--- src/rtl/gate_sweep_ctrl.sv ---
// gate_sweep_ctrl: sweeps a combinational gate through all input vectors,
// captures its truth table and compares it with EXPECTED.
// Optional macro SWEEP_STOP_ON_FAIL_EN: stop at the first mismatching row
// and report its index on o_first_fail.
module gate_sweep_ctrl #(
  parameter int N_IN = 2,
  parameter int SETTLE_CYCLES = 2,
  parameter logic [(1<<N_IN)-1:0] EXPECTED = 4'b0110
) (
  input  logic                 i_clk,
  input  logic                 i_reset,
  input  logic                 i_start,
  output logic [N_IN-1:0]      o_gate_in,
  input  logic                 i_gate_out,
  output logic                 o_busy,
  output logic                 o_done,
  output logic                 o_pass,
  output logic [(1<<N_IN)-1:0] o_table_out
`ifdef SWEEP_STOP_ON_FAIL_EN
  ,
  output logic [N_IN-1:0]      o_first_fail
`endif
);

  localparam int NV = 1 << N_IN;
  localparam int IW = N_IN + 1;
  localparam int CW = (SETTLE_CYCLES > 1) ? $clog2(SETTLE_CYCLES) : 1;
  localparam logic [CW-1:0] RELOAD = CW'(SETTLE_CYCLES - 1);
  localparam logic [IW-1:0] LAST = IW'(NV - 1);

  typedef enum logic [1:0] {
    S_IDLE,
    S_SETTLE,
    S_SAMPLE,
    S_DONE
  } state_t;

  state_t r_state;
  state_t w_next;

  logic [IW-1:0]   r_idx;
  logic [CW-1:0]   r_cnt;
  logic            r_mis;
  logic [N_IN-1:0] r_gate_in;
  logic            r_pass;
  logic [NV-1:0]   r_table;

  logic [N_IN-1:0] w_idx_lo;
  logic            w_bit_bad;
  logic            w_mis;
  logic            w_last;
  logic            w_stop;

  assign w_idx_lo  = r_idx[N_IN-1:0];
  assign w_bit_bad = i_gate_out != EXPECTED[w_idx_lo];
  assign w_mis     = r_mis | w_bit_bad;
  assign w_last    = r_idx == LAST;

`ifdef SWEEP_STOP_ON_FAIL_EN
  assign w_stop = w_last | w_bit_bad;
`else
  assign w_stop = w_last;
`endif

  assign o_gate_in   = r_gate_in;
  assign o_pass      = r_pass;
  assign o_table_out = r_table;
  assign o_busy      = r_state != S_IDLE;
  assign o_done      = r_state == S_DONE;

  // State register; reset aborts any sweep without a done pulse
  always_ff @(posedge i_clk) begin
    if (i_reset) r_state <= S_IDLE;
    else         r_state <= w_next;
  end

  // Next-state logic
  always_comb begin
    w_next = r_state;
    unique case (r_state)
      S_IDLE:   if (i_start) w_next = S_SETTLE;
      S_SETTLE: if (r_cnt == '0) w_next = S_SAMPLE;
      S_SAMPLE: w_next = w_stop ? S_DONE : S_SETTLE;
      S_DONE:   w_next = S_IDLE;
      default:  w_next = S_IDLE;
    endcase
  end

  // Sweep datapath: vector index, settle counter, capture and verdict
  always_ff @(posedge i_clk) begin
    if (i_reset) begin
      r_idx     <= '0;
      r_cnt     <= '0;
      r_mis     <= 1'b0;
      r_gate_in <= '0;
      r_pass    <= 1'b0;
      r_table   <= '0;
    end else begin
      unique case (r_state)
        S_IDLE: begin
          r_gate_in <= '0;
          if (i_start) begin
            r_idx   <= '0;
            r_cnt   <= RELOAD;
            r_mis   <= 1'b0;
            r_pass  <= 1'b0;
            r_table <= '0;
          end
        end
        S_SETTLE: begin
          if (r_cnt != '0) r_cnt <= r_cnt - 1'b1;
        end
        S_SAMPLE: begin
          r_table[w_idx_lo] <= i_gate_out;
          r_mis             <= w_mis;
          if (w_stop) begin
            r_pass <= ~w_mis;
          end else begin
            r_idx     <= r_idx + 1'b1;
            r_gate_in <= w_idx_lo + 1'b1;
            r_cnt     <= RELOAD;
          end
        end
        S_DONE: begin
          r_gate_in <= '0;
        end
        default: ;
      endcase
    end
  end

`ifdef SWEEP_STOP_ON_FAIL_EN
  logic [N_IN-1:0] r_first_fail;

  assign o_first_fail = r_first_fail;

  // Index of the row that ended the sweep early
  always_ff @(posedge i_clk) begin
    if (i_reset) begin
      r_first_fail <= '0;
    end else if (r_state == S_IDLE && i_start) begin
      r_first_fail <= '0;
    end else if (r_state == S_SAMPLE && w_bit_bad && !r_mis) begin
      r_first_fail <= w_idx_lo;
    end
  end
`endif

endmodule

--- config.mk ---
export PLATFORM = asap7
export DESIGN_NAME = gate_sweep_ctrl
export DESIGN_NICKNAME = d
export VERILOG_FILES = /design/src/rtl/gate_sweep_ctrl.sv
export SDC_FILE = /design/constraint.sdc
export NUM_CORES = 1
export LEC_CHECK = 0
export ABC_AREA = 1
export BUFFER_PORTS_ARGS = -buffer_cell BUFx3_ASAP7_75t_R
export CAP_MARGIN = 40
export CORE_AREA = 2 2 7.3 7.5
export CORNER = BC
export DETAILED_ROUTE_END_ITERATION = 8
export DIE_AREA = 0 0 9.3 9.5
export GPL_TIMING_DRIVEN = 1
export PLACE_DENSITY = 0.67
export SLEW_MARGIN = 20
export SYNTH_ARGS = -nofsm -noshare
export SYNTH_HDL_FRONTEND = slang
export SYNTH_SLANG_ARGS = --single-unit
--- constraint.sdc ---
# times in ps, capacitances in fF
create_clock -name i_clk -period 240 [get_ports i_clk]
set_input_delay 72 -clock i_clk [delete_from_list [all_inputs] [get_ports i_clk]]
set_output_delay 72 -clock i_clk [all_outputs]
set_load 5 [all_outputs]
Yosys cells after proc, flatten, opt, wreduce, memory -nomap -nowiden
Cells that the tools add are included.

Logic and storage cells: 60. Register bits: 14. Input port bits: 4.

$add $sub $neg: 3. Equal/unequal tests: 9. Bitwise operators: 2. Mux-type cells: 24. Reduce and logical (&&, ||, !) cells: 13. Magnitude comparators: 2.

Operators with widths (count): 3-bit AND reduction (3); 2-bit two-way mux (4); 2-bit != test, second input constant (4); 2-bit one-hot mux with 4 select lines (1); 4-bit one-hot mux with 2 select lines (1); 1-bit two-way mux (7); 3-bit two-way mux (2); 3-bit one-hot mux with 2 select lines (1); 2-bit AND reduction (3); 2-bit nonzero test (3); 4-bit bitwise mux (1); 2-bit equality test, second input constant (2); 4-bit two-way mux (1); 1-bit one-hot mux with 2 select lines (2); 2-bit one-hot mux with 2 select lines (1); 3-bit by 1-bit adder with 3-bit output, second input constant (1); 3-bit by 2-bit equality test with 1-bit output, second input constant (1); 2-bit by 3-bit less-than comparator with 1-bit output, second input constant (1); 1-bit one-hot mux with 3 select lines (1); 3-bit nonzero test (1); 2-bit by 1-bit adder with 2-bit output, second input constant (1); 1-bit binary-select mux with 2-bit select (1); 1-bit demux with 2-bit select (1); 2-bit by 1-bit equality test with 1-bit output, second input constant (1); 8 further kinds (8).

Longest topological paths before layout
Gate-level depths: netlist of the first run.

Depth in word-level cells: 7. Gate-level depth with buffers: 7.

Worst setup path before layout of the first run
Ideal clock, no wire load.

Path kind: flip-flop to output port. Start: register r_state[1]. End: output o_done. Arrival time: 100.0 ps. Setup slack: 68.0 ps. Cell stages (with the launch flop): 4. Path buffers: 0. Cell sequence: DFFHQNx1 INVx2 NAND2x1 INVx1.

Longest elaborated chain between the ends: 1.

Ends and longest elaborated chain: start: declaration (RTL line 38) `state_t r_state;`; start signal: assignment (RTL line 74) `else r_state <= w_next;`; 2-bit equality test (RTL line 69) `assign o_done = r_state == S_DONE;`; end: declaration (RTL line 16) `output logic o_done,`.

No other way between the ends.

Final worst setup path of the first run
Same ends and word-level chain as after synthesis.

==> results of run 1 <==
logic make-up after synthesis:
family | count (synthesis)
xor+xnor | 2
flops | 14
simple gates | 30
buf+inv | 27
compound gates | 24
cell usage in the layout, fill, tap and decap left out, types with 2 or more instances in the layout:
cell / instances
BUFx2: 3
INVx2: 2
DFFHQNx1: 14
NOR2x2: 4
NAND2x1: 9
NOR2x1: 6
OAI21x1: 4
AOI21x1: 14
INVx1: 20
BUFx3: 12
AO21x1: 6
AND3x1: 7
per-layer routing:
layer	share of wire	global-route usage	vias up
M5	0.044	0.00936	0
M4	0.082	0.0204	8
M7	0	0	-
M2	0.41	0.0563	359
M1	-	-	323
M6	0	0	0
M3	0.45	0.0532	23
cell type report:
type | instances | area, um^2
fill | 152 | 13.2
multi-input combinational | 56 | 5.95
sequential | 14 | 4.08
inverter | 24 | 1.18
tap | 38 | 1.11
timing repair buffer | 12 | 1.05
clock buffer | 4 | 0.335
registers in the layout, indices dropped and copies added (netlist names):
signal	count
r_idx	3
r_cnt	1
o_gate_in	2
o_pass	1
r_mis	1
o_table_out	4
r_state	2
synth_stat cells:
| cell | count | share of area |
|---|---|---|
| INVx2 | 2 | 0.010 |
| DFFHQNx1 | 14 | 0.35 |
| INVx4 | 1 | 0.0076 |
| XOR2x2 | 1 | 0.014 |
| NAND2x2 | 1 | 0.013 |
| AO21x1 | 6 | 0.045 |
| AND2x2 | 1 | 0.0076 |
| OAI21x1 | 4 | 0.040 |
| NOR2x2 | 4 | 0.050 |
| INVx1 | 20 | 0.076 |
| AOI21x1 | 14 | 0.14 |
| NAND2x1 | 9 | 0.068 |
| AND3x1 | 7 | 0.053 |
| OR4x1 | 1 | 0.0088 |
| XNOR2x2 | 1 | 0.014 |
| NAND3x1 | 1 | 0.014 |
| NOR2x1 | 6 | 0.045 |
| BUFx2 | 1 | 0.0063 |
| BUFx6f | 2 | 0.025 |
| INVx5 | 1 | 0.0088 |
final timing paths:
| path | cells after the start | end | slack (ps) |
|---|---|---|---|
| setup / recovery | 4 | o_done | 21 |
| hold / removal | 3 | o_table_out[2]$_SDFFE_PP0P_ | 48 |
| setup reg to reg | 6 | r_cnt$_SDFFE_PP0P_ | 83 |
| hold reg to reg | 3 | o_table_out[2]$_SDFFE_PP0P_ | 48 |
worst min-delay path, delay by kind of cell (launching register included):
kind	cells	cell delay (ps)
AOI/OAI and AO/OA	1	8
buffers and inverters	1	9
DFF	1	36
and+or+nand+nor	1	7
through the flow:
step	std cells	power [mW]	utilization	cell area, um^2	hold slack (ps)
floorplan	97	0.140	-	11.6	45.3
global placement	144	0.144	0.498	13.4	46.4
detailed placement	144	0.144	0.498	13.4	47.7
CTS	148	0.200	0.510	13.7	48.1
global route	148	0.205	0.510	13.7	50.4
finish	148	0.198	0.510	13.7	47.6
report_power, final:
part	total [mW]	internal [mW]	switching, mW
sequential	0.0988	0.0924	0.00640
clock	0.0579	0.0269	0.0310
combinational	0.0417	0.0162	0.0255
total	0.198	0.135	0.0629
==> impl_metrics.yaml, run 1 <==
die:
  die_h_um: 9.50
  io_pins: 13
  core-area_um2: 26.9
  rows: 19
  die-area_um2: 88.4
  chipWidth_um: 9.30
  start_util: 0.431
worst_setup_path:
  worst_ep_arrival_time_ps: 147
  end_kind: "output port"
  crit_slowest_cell: "DFFHQNx1"
  r2r_start: "r_idx[0]$_SDFFE_PP0P_"
  startpoint: "r_state[1]$_SDFFE_PP0P_"
  max_stage_delay_ps: 59
  start_kind: "flop"
  critPathMaxFanout: 6
  path_delay_family: "flip-flops"
  path_cells: "INVx2, NAND2x1, INVx1, BUFx3"
  cp.required_ps: 168
  path_buf_inv: 3
  critPathKind: "reg2out"
clocking:
  post-cts-setup-buffers: 0
  post_cts_resize_count: 0
  cts_max_level: 1
  cts_tree: "done"
  clk_pin_slew_ps: 20
  clock-sinks: 14
  cts_buffer_depth: 2
  numCtsBuffers: 3
  clock_latency_ps: 32
  cts-root-buf: "BUFx2"
  ctsHoldBuffers: 0
yosys:
  ys_types: 20
  synth-simple-area-share: 0.259
  synth.avg_cell_area_um2: 0.119
  syn_inst: 97
  ys_ff_latch: 14
  synth_fp_nets: 101
  synth_seq_area_share: 0.353
  yosys_warnings: 1
  synth_compound_area_frac: 0.227
  synth_area_um2: 11.6
  synthAdderAreaFrac: 0
  synth_comb_area_leader: "simple AND/OR/NAND/NOR gates"
  synth_xor_area_frac: 0.0277
placement:
  dp_slack_ps: 58.8
  place_congestion: 0.480
  hpwlAfterDp_um: 151
  port_buffers: 12
pwr:
  peakVddDrop_uv: 6360
  p_leak_nw: 8.03
  p_per_area_nw_per_um2: 14500
timing:
  period_minus_slack_ps: 219
  drv_slew: 0
  worstMarginPinSlew_ps: 63.0
  tns_ps: 0
  relSlewSlack: 0.803
  period_share: 0.912
  clock_skew_ps: 2.03
  setup_violations: 0
  rsz0062_at_grt: "false"
  final.setup.worst_slack_ps: 21.2
  timing_hold_violations_final: 0
  fmax_mhz: 4570
route:
  wirelength_m2_um: 75
  wl_per_cell_um: 1.23
  wl_um: 182
  via_per_inst: 4.82
  dr_total_vias: 713
  firstDrtPassIters: 3
  dr_wl_m4_um: 15
  drc: 0
  drt_iter0_markers: 8
  ant_nets: 0
  dr_wl_m3_um: 82
grt:
  grt_pass1_vias: 746
  grt_pass1_wl_um: 325
  grt_usage: 0.0284
  grt-ovfl-total: 0
  grt_start_max_net_pins: 14
cells_and_area:
  area_growth_pct: 18.4
  diodes: 0
  layout.nets: 115
  layout-drive-gt1-share: 0.255
status:
  status: "completed"
min_path:
  min_from: "o_table_out[2]$_SDFFE_PP0P_"
  hold_class: "reg2reg"
job:
  cap_violations: 0
(Power assumes the default switching activity.)
==> run 2, diff against run 1 <==
CORE_AREA = 1 1 6.3 6.5   (was 2 2 7.3 7.5)
DIE_AREA = 0 0 7.3 7.5   (was 0 0 9.3 9.5)
==> impl_metrics.yaml, run 2 (same netlist as run 1, synthesis figures left out) <==
route:
  drc: 0
  wl_um: 168
  ant_nets: 0
  wirelength_m2_um: 63
  dr_wl_m3_um: 83
  dr_wl_m4_um: 13
  via_per_inst: 4.95
  wl_per_cell_um: 1.13
  dr_total_vias: 738
  drt_iter0_markers: 11
  firstDrtPassIters: 4
worst_setup_path:
  path_cells: "INVx2, NAND2x1, INVx1, BUFx3"
  critPathKind: "reg2out"
  critPathMaxFanout: 6
  start_kind: "flop"
  worst_ep_arrival_time_ps: 148
  crit_slowest_cell: "DFFHQNx1"
  max_stage_delay_ps: 59
  path_delay_family: "flip-flops"
  path_buf_inv: 3
  cp.required_ps: 168
  end_kind: "output port"
clocking:
  numCtsBuffers: 3
  clk_pin_slew_ps: 18
  cts-root-buf: "BUFx2"
  cts_buffer_depth: 2
  ctsHoldBuffers: 0
  clock-sinks: 14
  post_cts_resize_count: 0
  cts_max_level: 1
  clock_latency_ps: 31
  post-cts-setup-buffers: 0
  cts_tree: "done"
die:
  chipWidth_um: 7.30
  io_pins: 13
  die-area_um2: 54.8
  start_util: 0.409
  rows: 20
  die_h_um: 7.50
  core-area_um2: 28.3
cells_and_area:
  layout.nets: 115
  layout-drive-gt1-share: 0.248
  mostFrequentLayoutCells: "INVx1, AOI21x1, DFFHQNx1"
  seq_area_um2: 4.08
  nFillCells: 150
  diodes: 0
  stdcell_area_um2: 13.6
  final_cells: 149
  post-route-util: 0.482
  final_common_cell: "INVx1"
  multi_input_area_um2: 5.95
  largest_reg_flops: 4
  area_growth_pct: 17.9
timing:
  holdWs_ps: 46.9
  rsz0062_at_grt: "false"
  drv_slew: 0
  fmax_mhz: 4550
  clock_skew_ps: 1.67
  worstMarginPinSlew_ps: 61.6
  setup_violations: 0
  final.setup.worst_slack_ps: 20.4
  timing_hold_violations_final: 0
  relSlewSlack: 0.807
  period_minus_slack_ps: 220
  period_share: 0.915
  tns_ps: 0
grt:
  grt_start_max_net_pins: 14
  grt_usage: 0.0428
  grt-ovfl-total: 0
  grt_pass1_vias: 748
  grt_pass1_wl_um: 292
placement:
  hpwlAfterDp_um: 139
  dp.cells: 146
  port_buffers: 12
  placed_cell_area_um2: 13.4
  place_congestion: 0.459
  dp_slack_ps: 56.3
pwr:
  power_mw: 0.184
  p_per_area_nw_per_um2: 13500
  peakVddDrop_uv: 4220
  p_leak_nw: 7.95
status:
  status: "completed"
job:
  cap_violations: 0
min_path:
  hold_class: "reg2reg"
-- run 2: changes by cell type in the layout (fill, tap and decap cells not counted), sizes merged --
| cell | previous run | this run |
|---|---|---|
| BUF | 16 | 15 |
-- run 2: worst paths after layout --
| path | end | from | depth (start not counted) | slack (ps) |
|---|---|---|---|---|
| min | r_cnt$_SDFFE_PP0P_ | r_cnt$_SDFFE_PP0P_ | 3 | 47 |
| max | o_done | r_state[1]$_SDFFE_PP0P_ | 4 | 20 |
| min reg2reg | r_cnt$_SDFFE_PP0P_ | r_cnt$_SDFFE_PP0P_ | 3 | 47 |
| max reg2reg | r_cnt$_SDFFE_PP0P_ | r_idx[0]$_SDFFE_PP0P_ | 6 | 87 |
-- run 2: area by class of cell --
| class | instances | area share |
|---|---|---|
| Clock buffer | 3 | 0.0160 |
| Timing Repair Buffer | 12 | 0.0769 |
| Tap cell | 40 | 0.0855 |
| Inverter | 24 | 0.0865 |
| Multi-Input combinational cell | 56 | 0.436 |
| Sequential cell | 14 | 0.299 |
-- run 2: worst reg2reg max path: stages, from the launching register on --
cell and delay, ps:
DFFHQNx1 64, NOR2x2 21, NAND2x2 17, NOR2x2 15, NOR2x2 13, INVx2 7
AOI21x1 8
-- run 2: metal layers --
metal | vias to the layer above | part of all wire | track usage
M5 | 0 | 0.036 | 0.0213
M7 | - | 0 | 0
M3 | 22 | 0.49 | 0.0808
M1 | 322 | - | -
M4 | 11 | 0.077 | 0.0230
M2 | 383 | 0.38 | 0.0864
M6 | 0 | 0 | 0
-- run 2: where the power goes --
group / switching (mW) / internal (mW) / leakage [nW] / total [mW]
logic: 0.0253 / 0.0161 / 5.52 / 0.0415
clock network: 0.0270 / 0.0170 / 0.130 / 0.0440
registers: 0.00638 / 0.0926 / 2.29 / 0.0990
total: 0.0587 / 0.126 / 7.95 / 0.184
==> run 3, diff against run 2 <==
GPL_TIMING_DRIVEN = 0   (was 1)
REMOVE_ABC_BUFFERS = 1   (was unset)
==> impl_metrics.yaml, run 3 (same netlist as run 1, synthesis figures left out) <==
route:
  dr_total_vias: 731
  ant_nets: 0
  wl_um: 173
  via_per_inst: 4.91
  firstDrtPassIters: 2
  wl_per_cell_um: 1.16
  drc: 0
  drt_iter0_markers: 5
worst_setup_path:
  critPathMaxFanout: 6
  end_kind: "output port"
  cp.required_ps: 168
  path_buf_inv: 3
  worst_ep_arrival_time_ps: 146
  start_kind: "flop"
  path_cells: "INVx2, NAND2x1, INVx1, BUFx3"
  path_delay_family: "flip-flops"
  critPathKind: "reg2out"
  crit_slowest_cell: "DFFHQNx1"
  max_stage_delay_ps: 59
timing:
  setup_violations: 0
  drv_slew: 0
  fmax_mhz: 4580
  worstMarginPinSlew_ps: 63.8
  relSlewSlack: 0.801
  clock_skew_ps: 1.69
  final.setup.worst_slack_ps: 21.7
  period_share: 0.910
  tns_ps: 0
  timing_hold_violations_final: 0
  rsz0062_at_grt: "false"
  period_minus_slack_ps: 218
clocking:
  clock-sinks: 14
  clk_pin_slew_ps: 18
  clock_latency_ps: 31
  numCtsBuffers: 3
  cts_max_level: 1
  cts_tree: "done"
  ctsHoldBuffers: 0
  cts-root-buf: "BUFx2"
  post_cts_resize_count: 0
  cts_buffer_depth: 2
  post-cts-setup-buffers: 0
cells_and_area:
  multi_input_area_um2: 5.95
  mostFrequentLayoutCells: "INVx1, AOI21x1, DFFHQNx1"
  diodes: 0
  final_common_cell: "INVx1"
  layout-drive-gt1-share: 0.248
  area_growth_pct: 17.9
  largest_reg_flops: 4
  seq_area_um2: 4.08
  final_cells: 149
  stdcell_area_um2: 13.6
  layout.nets: 115
  nFillCells: 145
placement:
  dp_slack_ps: 58.3
  placed_cell_area_um2: 13.4
  hpwlAfterDp_um: 136
  port_buffers: 12
  place_congestion: 0.481
  dp.cells: 146
pwr:
  p_per_area_nw_per_um2: 13600
  p_leak_nw: 7.95
  peakVddDrop_uv: 4590
  power_mw: 0.186
grt:
  grt-ovfl-total: 0
  grt_pass1_wl_um: 298
  grt_pass1_vias: 749
  grt_start_max_net_pins: 14
  grt_usage: 0.0437
die:
  rows: 20
  die_h_um: 7.50
  start_util: 0.409
  die-area_um2: 54.8
  core-area_um2: 28.3
  chipWidth_um: 7.30
  io_pins: 13
status:
  status: "completed"
min_path:
  hold_class: "reg2reg"
job:
  cap_violations: 0
## run 3: cell counts in the layout (fill, tap and decap cells not counted)
No cell type changed its count.
## run 3: worst paths after layout
| path | startpoint | end | slack [ps] | cells past startpoint |
|---|---|---|---|---|
| worst max-delay path | r_state[1]$_SDFFE_PP0P_ | o_done | 22 | 4 |
| worst max register to register | r_idx[0]$_SDFFE_PP0P_ | r_cnt$_SDFFE_PP0P_ | 85 | 6 |
| worst min register to register | r_cnt$_SDFFE_PP0P_ | r_cnt$_SDFFE_PP0P_ | 47 | 3 |
| worst min-delay path | r_cnt$_SDFFE_PP0P_ | r_cnt$_SDFFE_PP0P_ | 47 | 3 |
## run 3: stage by stage
stage / hold WS [ps] / utilization
finish: 47.3 / 0.482
global placement: 46.4 / 0.475
CTS: 47.3 / 0.482
floorplan: 45.0 / -
global route: 48.9 / 0.482
detailed placement: 47.3 / 0.475
## run 3: cell type report
class | instances | area share
Inverter | 24 | 0.0865
Clock buffer | 3 | 0.0160
Timing Repair Buffer | 12 | 0.0769
Tap cell | 40 | 0.0855
Sequential cell | 14 | 0.299
Multi-Input combinational cell | 56 | 0.436
## run 3: metal layers
layer  global-route usage  wire, um
M6                      0         0
M3                 0.0814        80
M2                 0.0854        69
M5                 0.0297         9
M4                 0.0198        13
M7                      0         0
## run 3: tightest hold or removal path, cell delays in order, from the launching register on
cell	delay, ps
DFFHQNx1	40
INVx1	8
OAI21x1	6
AOI21x1	6
## run 3: where the power goes
part           leakage, nW  switching, mW  internal [mW]
Sequential            2.29        0.00654         0.0926
Clock                0.130         0.0284         0.0170
Combinational         5.52         0.0254         0.0162
